--- config.mk ---
export PLATFORM = ihp-sg13g2
export DESIGN_NAME = measurement_gate_ctrl
export DESIGN_NICKNAME = d
export VERILOG_FILES = /design/src/rtl/measurement_gate_ctrl.sv
export SDC_FILE = /design/constraint.sdc
export NUM_CORES = 2
export LEC_CHECK = 0
export BUFFER_PORTS_ARGS = -buffer_cell sg13g2_buf_2
export CAP_MARGIN = 20
export CORE_ASPECT_RATIO = 1.1
export CORE_MARGIN = 22
export CORE_UTILIZATION = 55
export CTS_CLUSTER_SIZE = 4
export DETAILED_ROUTE_END_ITERATION = 10
export HOLD_SLACK_MARGIN = 0.05
export PLACE_DENSITY = 0.78
export SYNTH_ARGS = -nofsm -noshare
export SYNTH_HDL_FRONTEND = slang
export SYNTH_SLANG_ARGS = --single-unit
export TNS_END_PERCENT = 50
--- constraint.sdc ---
create_clock -name clk -period 15.8 [get_ports clk]
set_clock_uncertainty 0.2 [all_clocks]
set_input_delay 0.79 -clock clk [delete_from_list [all_inputs] [get_ports clk]]
set_output_delay 0.79 -clock clk [all_outputs]
set_load 0.005 [all_outputs]
--- src/rtl/measurement_gate_ctrl.sv ---
// Gated acquisition sequencer between the tag stream and user_sample.
// Opens trigger-started time windows, masks lanes outside them and tracks run progress.
module measurement_gate_ctrl #(
  parameter int WORD_WIDTH = 4
) (
  input  logic                           clk,
  input  logic                           rst,
  input  logic                           s_axis_tvalid,
  output logic                           s_axis_tready,
  input  logic [64*WORD_WIDTH-1:0]       s_axis_tagtime,
  input  logic signed [6*WORD_WIDTH-1:0] s_axis_channel,
  input  logic [WORD_WIDTH-1:0]          s_axis_tkeep,
  output logic                           m_axis_tvalid,
  output logic [64*WORD_WIDTH-1:0]       m_axis_tagtime,
  output logic signed [6*WORD_WIDTH-1:0] m_axis_channel,
  output logic [WORD_WIDTH-1:0]          m_axis_tkeep,
  input  logic                           cfg_start,
  input  logic                           cfg_abort,
  input  logic signed [5:0]              cfg_trig_channel,
  input  logic [63:0]                    cfg_window,
  input  logic [15:0]                    cfg_num_windows,
  output logic                           busy,
  output logic                           done,
  output logic [15:0]                    windows_done,
  output logic [31:0]                    tags_passed
);

  typedef enum logic [1:0] {IDLE, ARMED, ACTIVE} state_t;

  state_t                 state, state_next;
  logic signed [5:0]      trig;
  logic [63:0]            window;
  logic [15:0]            num_windows;
  logic [63:0]            t_end, t_end_next;
  logic [15:0]            wd_next;
  logic [31:0]            tags_next;
  logic                   done_next;
  logic [WORD_WIDTH-1:0]  pass;
  logic [WORD_WIDTH-1:0]  from_trig;
  logic                   seen;
  logic                   close;
  logic [63:0]            trig_t;
  logic [63:0]            cand_end;
  logic [32:0]            sum;

  assign s_axis_tready = 1'b1;

  always_comb begin
    state_next = state;
    t_end_next = t_end;
    wd_next    = windows_done;
    tags_next  = tags_passed;
    done_next  = 1'b0;
    pass       = '0;
    close      = 1'b0;
    seen       = 1'b0;
    trig_t     = '0;
    from_trig  = '0;
    sum        = '0;

    // from_trig marks the trigger lane and every lane after it
    for (int i = 0; i < WORD_WIDTH; i++) begin
      if (!seen && s_axis_tkeep[i] && (s_axis_channel[6*i +: 6] == trig)) begin
        seen   = 1'b1;
        trig_t = s_axis_tagtime[64*i +: 64];
      end
      from_trig[i] = seen;
    end
    cand_end = trig_t + window;

    if (cfg_abort) begin
      state_next = IDLE;
    end else begin
      case (state)
        IDLE: begin
          if (cfg_start) begin
            state_next = ARMED;
            wd_next    = '0;
            tags_next  = '0;
          end
        end
        ARMED: begin
          if (s_axis_tvalid && seen) begin
            for (int i = 0; i < WORD_WIDTH; i++) begin
              if (from_trig[i] && s_axis_tkeep[i]) begin
                if (s_axis_tagtime[64*i +: 64] < cand_end) pass[i] = 1'b1;
                else                                       close   = 1'b1;
              end
            end
            if (!close) begin
              state_next = ACTIVE;
              t_end_next = cand_end;
            end
          end
        end
        ACTIVE: begin
          if (s_axis_tvalid) begin
            for (int i = 0; i < WORD_WIDTH; i++) begin
              if (s_axis_tkeep[i]) begin
                if (s_axis_tagtime[64*i +: 64] < t_end) pass[i] = 1'b1;
                else                                    close   = 1'b1;
              end
            end
          end
        end
        default: state_next = IDLE;
      endcase
    end

    // A close re-arms for the next word, so triggers in the closing word are ignored
    if (close) begin
      wd_next = windows_done + 16'd1;
      if (wd_next == num_windows) begin
        state_next = IDLE;
        done_next  = 1'b1;
      end else begin
        state_next = ARMED;
      end
    end

    sum = {1'b0, tags_next};
    for (int i = 0; i < WORD_WIDTH; i++) begin
      sum = sum + {32'd0, pass[i]};
    end
    tags_next = sum[32] ? 32'hFFFF_FFFF : sum[31:0];
  end

  always_ff @(posedge clk) begin
    if (rst) begin
      state          <= IDLE;
      trig           <= '0;
      window         <= '0;
      num_windows    <= '0;
      t_end          <= '0;
      windows_done   <= '0;
      tags_passed    <= '0;
      busy           <= 1'b0;
      done           <= 1'b0;
      m_axis_tvalid  <= 1'b0;
      m_axis_tagtime <= '0;
      m_axis_channel <= '0;
      m_axis_tkeep   <= '0;
    end else begin
      state          <= state_next;
      t_end          <= t_end_next;
      windows_done   <= wd_next;
      tags_passed    <= tags_next;
      busy           <= (state_next != IDLE);
      done           <= done_next;
      m_axis_tvalid  <= s_axis_tvalid;
      m_axis_tagtime <= s_axis_tagtime;
      m_axis_channel <= s_axis_channel;
      m_axis_tkeep   <= s_axis_tkeep & pass;
      if (state == IDLE && cfg_start && !cfg_abort) begin
        trig        <= cfg_trig_channel;
        window      <= cfg_window;
        num_windows <= (cfg_num_windows == 16'd0) ? 16'd1 : cfg_num_windows;
      end
    end
  end

endmodule
======== Yosys cells after proc, flatten, opt, wreduce, memory -nomap -nowiden ========
Index checks and enable logic that the tools add are counted.
storage, ports and cells
  register bits after elaboration ......... 487
  logic and storage cells ................. 133
  output and inout port bits .............. 336
  input bits .............................. 375
cells by class
  reduce and logical (&&, ||, !) cells .... 26
  magnitude comparators ................... 8
  bitwise logic cells ..................... 4
  $add $sub $neg .......................... 6
  muxes and demuxes ....................... 68
  equal/unequal tests ..................... 8
operators by type and width
  kind                                            number
  less-than comparator 64 bit                     8
  two-way mux 64 bit                              4
  two-way mux 32 bit                              4
  adder 33 x 1 -> 33 bit                          3
  two-way mux 16 bit                              5
  adder 64 bit                                    1
  two-way mux 1 bit                               44
  adder 32 x 1 -> 33 bit                          1
  == test 6 bit                                   4
  adder 16 x 1 -> 16 bit (second input constant)  1
  == test 16 bit                                  1
  zero test 16 bit                                1
  logical AND 1 bit                               14
  two-way mux 4 bit                               3
  two-way mux 2 bit                               5
  one-hot mux 4 bit (2 select lines)              1
  one-hot mux 2 bit (3 select lines)              1
  nonzero test 2 bit                              3
  bitwise AND 4 bit                               1
  zero test 1 bit                                 4
  AND reduction 4 bit                             1
  NOT 1 bit                                       3
  AND reduction 3 bit                             1
  == test 2 x 1 -> 1 bit (second input constant)  1
  5 further kinds                                 5

======== Longest topological paths before layout ========
  depth in word-level cells ............... 34
  gate-level depth with buffers ........... 48
  mapped depth without buffers ............ 28

======== Worst setup path after synthesis ========
Ideal clock, no wire load.
  path type ............................... input-to-reg
  start point ............................. in s_axis_channel[12]
  end point ............................... reg tags_passed[27]
  buffers on the path ..................... 17
  arrival time ............................ 5.301 ns
  stages on the path ...................... 45
  setup time .............................. 0.129 ns
  path slack .............................. 10.170 ns
  required time ........................... 15.471 ns
  cell sequence ........................... xor2_1 -> buf_2 -> or4_1 -> buf_2 -> or2_1 -> buf_4 -> and3_2 -> buf_8 -> a221oi_1 -> buf_2 -> nor3_1 -> or4_1 -> buf_4 -> a22oi_1 -> buf_4 -> or2_1 -> buf_2 -> nand3_1 -> [... 9 more ...] -> a21oi_1 -> o21ai_1 -> o21ai_1 -> a221oi_1 -> and3_1 -> a22oi_1 -> buf_8 -> xnor2_1 -> xnor2_1 -> a21oi_1 -> o21ai_1 -> buf_4 -> nand4_1 -> buf_4 -> or2_1 -> buf_4 -> buf_16 -> o21ai_1
between the ends
  longest elaborated chain between the ends .. 19
  elaborated cells between the ends (all ways) .. 33
  classes of those cells .................. add/sub: 5; order compare: 4; eq/ne: 1; mux: 16; reduce/logical: 7
ends and longest elaborated chain
  element                               line  source
  start: declaration                    11    input logic signed [6*WORD_WIDTH-1:0] s_axis_channel,
  == test 6 bit *                       63    if (!seen && s_axis_tkeep[i] && (s_axis_channel[6*i +: 6] == trig)) begin
  logical AND 1 bit *                   63
  two-way mux 1 bit                     63
  zero test 1 bit                       63
  logical AND 1 bit (2 in series)       63
  two-way mux 64 bit                    63
  adder 64 bit                          69    cand_end = trig_t + window;
  less-than comparator 64 bit           86    if (s_axis_tagtime[64*i +: 64] < cand_end) pass[i] = 1'b1;
  two-way mux 1 bit                     86
  two-way mux 1 bit                     85    if (from_trig[i] && s_axis_tkeep[i]) begin
  two-way mux 4 bit *                   83    if (s_axis_tvalid && seen) begin
  one-hot mux 4 bit (2 select lines) *  74    case (state)
  two-way mux 4 bit *                   71    if (cfg_abort) begin
  adder 32 x 1 -> 33 bit                123   sum = sum + {32'd0, pass[i]};
  adder 33 x 1 -> 33 bit (2 in series)  123
  adder 33 x 1 -> 33 bit *              123
  two-way mux 32 bit *                  125   tags_next = sum[32] ? 32'hFFFF_FFFF : sum[31:0];
  end signal: assignment                147   tags_passed <= tags_next;
  end: declaration                      25    output logic [31:0] tags_passed
Every way passes the cells marked *; elsewhere a longest branch is shown, timed or not.
A chain may end at the register's enable or synchronous reset.

======== Final worst setup path ========
  start point ............................. in s_axis_channel[3]
  end point ............................... reg t_end[22]
between the ends
  longest elaborated chain between the ends .. 30
  elaborated cells between the ends (all ways) .. 42
  classes of those cells .................. add/sub: 1; order compare: 4; eq/ne: 1; mux: 19; bitwise: 1; reduce/logical: 16
ends and longest elaborated chain
  element                               line  source
  == test 6 bit *                       63
  logical AND 1 bit *                   63
  two-way mux 1 bit                     63
  zero test 1 bit                       63
  logical AND 1 bit (2 in series)       63
  two-way mux 1 bit                     63
  zero test 1 bit                       63
  logical AND 1 bit (2 in series)       63
  [... 12 more ...]                     -
  two-way mux 1 bit                     85
  two-way mux 1 bit                     86
  two-way mux 1 bit                     85
  two-way mux 1 bit                     83
  two-way mux 1 bit                     74
  two-way mux 1 bit                     71
  NOT 1 bit (no source line)            -
  AND reduction 4 bit (no source line)  -
  end signal: assignment                145   t_end <= t_end_next;
  end: declaration                      34    logic [63:0] t_end, t_end_next;
Every way passes the cells marked *; elsewhere a longest branch is shown, timed or not. The select of a mux whose other input is x is not followed.

==> flow_metrics.tcl <==
set metrics [dict create \
    outcome "finished with violations" \
    violations "fanout limit" \
    grt_pass1_vias 43300 \
    cp-endpoint "t_end[22]" \
    fp.dieArea_mm2 0.1725 \
    drtPass1Iterations 5 \
    antenna_found_initial 0 \
    synth_most_common_cell "nor2_1" \
    synth_top_area_cell "dfrbpq_1" \
    rows 102 \
    ant_nets 0 \
    io-pin-count 711 \
    clk_latency_ps 410 \
    rsz0062_at_grt "false" \
    grt_pass1_wl_mm 342.1 \
    fin_nets 7236 \
    cts_hold_buf 0 \
    dpl_cell_area_mm2 0.08068 \
    fmaxAchievable_ghz 0.1164 \
    wl_metal3_mm 106.8 \
    rr_endpoint "t_end[22]" \
    cts.path.max_buffers 4 \
    fin_ws_ps 7207 \
    final.min_clock_period_ps 8593 \
    viasPerCell 6.801 \
    regToRegSetupSlack_ps 7350 \
    metal3_usage_pct 28.01 \
    cts_resized 0 \
    routabilityCongestion 0.6457 \
    cap_violations 0 \
    grtUsageTotal_pct 17.35 \
    wl_metal2_mm 105.6 \
    dpl.hpwl_mm 198.2 \
    rr_worst_depth 36 \
    netlist_instances 5989 \
    layout-drive-gt1-share_pct 13.52 \
    cts-root-buf "buf_16" \
    nWellTaps 0 \
    postLayoutCoreUtil_pct 65.04 \
    core_area_mm2 0.1364 \
    grt_max_degree 17 \
    cts_tree "done" \
    fp.dieW_um 398.0 \
    setup_viol 0 \
    worstPathRequired_ps 15880 \
    drc_errors 0 \
    crit_type "input port to flip-flop" \
    path_clk_slew_ps 20 \
    ys.flop_type "dfrbpq_1" \
    drv_fanout 1 \
    metal2_usage_pct 40.74 \
    areaGrowthSynthToFinish_pct 16.98 \
    grt_remaining_overflow 0 \
    drtIter0Drc 4622 \
    crit_arrival_ps 8670 \
    power.density_mw_per_mm2 49.15 \
    vdd_ir_drop_max_v 0.002578 \
    synthesis.area_mm2 0.07583 \
    wl_mm 240.6 \
    critPathSlowestCell "nor4_1" \
    dp_slack_ps 7169 \
    num_vias 46700 \
    avgSynthCellArea_um2 12.66 \
    slew_violations 0 \
    tns_ps 0 \
    max_stage_delay_ps 460 \
    power_mw 4.360 \
    ys_types 39 \
    busiest_layer "Metal2" \
    yosys_register_bits 487 \
    routed-wl-metal4_mm 26.52 \
    period_share_pct 54.38 \
    cts_setup_buffers 0 \
    hp-class "flip-flop to flip-flop" \
    end_kind "flip-flop" \
    final_hold_viol_count 0 \
    p_leak_nw 3530 \
    synth_top_cell_area_share_pct 31.46 \
    antenna_cells 0 \
    numCtsBuffers 171 \
    nFillCells 7094 \
    cp_max_fo 8 \
    cpMostUsedCell "buf_1" \
    clock_sinks 487 \
    start_util_pct 55.60 \
    final_area_mm2 0.08871 \
    metal4_usage_pct 1.882 \
    h-tree-depth 5 \
    netlist_top_cells_count "nor2_1 (613), buf_1 (586), nand2_1 (550)" \
    r2r-start "trig[3]" \
    synth_area_leaders "dfrbpq_1 (31%), nor2_1 (5.9%), o21ai_1 (5.8%)" \
    worstSetupStartpoint "s_axis_channel[3]" \
    max_slew_margin_pct 72.28 \
    wl_per_cell_um 35.05 \
    fp.dieH_um 433.4 \
    cp-start-kind "input port" \
    max_slew.worst_pin.slew_ps 694.9 \
    yosysWarnings 1 \
    seq_area_frac_synth_pct 31.46 \
    portBuffers 709 \
]
power breakdown:
part	switching, mW	total (mW)	internal (mW)
logic	0.277	0.423	0.145
clock network	0.576	2.20	1.62
registers	0.0160	1.74	1.72
layout by cell type, fill, tap and decap left out, types with 34 or more instances in the layout:
cell type,synthesis,routed
buf_1,586,342
tiehi,1,488
nor4_1,115,115
and2_1,154,154
nand3_1,161,161
nor3_1,174,174
nand3b_1,34,34
inv_1,318,319
or2_1,69,69
dfrbpq_1,487,487
or3_1,35,35
nand4_1,148,148
nor2b_1,222,222
buf_16,3,177
buf_2,132,709
xnor2_1,218,218
a22oi_1,176,176
and4_1,36,36
nor2_1,613,613
a21o_1,138,138
o21ai_1,484,484
mux2_1,45,45
nand2_1,550,550
a221oi_1,182,182
nand2b_1,139,139
xor2_1,93,93
and3_1,45,45
a21oi_1,449,449
layout make-up:
class / count / area, µm² / area share (%)
Tie cell: 488 / 3542 / 3.992
Multi-Input combinational cell: 4341 / 42610 / 48.03
Sequential cell: 487 / 23860 / 26.89
Inverter: 321 / 1753 / 1.976
Clock inverter: 1 / 5.443 / 0.006136
Timing Repair Buffer: 1051 / 8914 / 10.05
Clock buffer: 177 / 8029 / 9.051
metrics by stage:
| stage | hold slack (ps) | std cells |
|---|---|---|
| 6_report | 103.3 | 6866 |
| 5_1_grt | 132.6 | 6866 |
| 4_1_cts | 100.9 | 6866 |
| 3_5_place_dp | 98.01 | 6688 |
| 3_3_place_gp | 93.73 | 6688 |
| 2_1_floorplan | 77.59 | 6476 |
worst max-delay path, delay by kind of cell:
family | cells | cell delay [ps]
simple gates | 14 | 2620
compound gates | 7 | 1340
xor+xnor | 3 | 790
mux | 1 | 190
buf+inv | 14 | 2910
how the worst min path moves through the flow:
stage / start / endpoint / slack [ps] / cells after the start
after floorplan: window[27] / window[27] / 80 / 2
after global placement: window[61] / window[61] / 90 / 2
after detailed placement: window[61] / window[61] / 100 / 2
after CTS: window[61] / window[61] / 100 / 2
after global routing: window[56] / window[56] / 130 / 2
final: window[61] / window[61] / 100 / 2
kinds of logic (layout without fill, tap and decap cells):
logic type / Yosys count / count (layout) / share of synthesized area [%]
compound gates: 1436 / 1436 / 19.61
xor+xnor: 311 / 311 / 5.953
buf+inv: 1160 / 1550 / 12.34
flops: 487 / 487 / 31.46
mux: 45 / 45 / 1.077
other cells: 1 / 488 / 0.009571
simple gates: 2549 / 2549 / 29.54
metal layers:
layer   vias up  part of all wire (%)
Metal2    21430                    44
Metal4      151                    11
Metal5        -                  0.75
Metal1    21890                     -
Metal3     3229                    44
state kept, by name (all words and copies together), names as in the netlist, 2 cells and up:
signal          flops
tags_passed        32
state               2
windows_done       16
window             64
m_axis_tagtime    256
m_axis_tkeep        4
m_axis_channel     24
t_end              64
num_windows        16
trig                6
No activity file was read; power rests on OpenSTA's default activity.
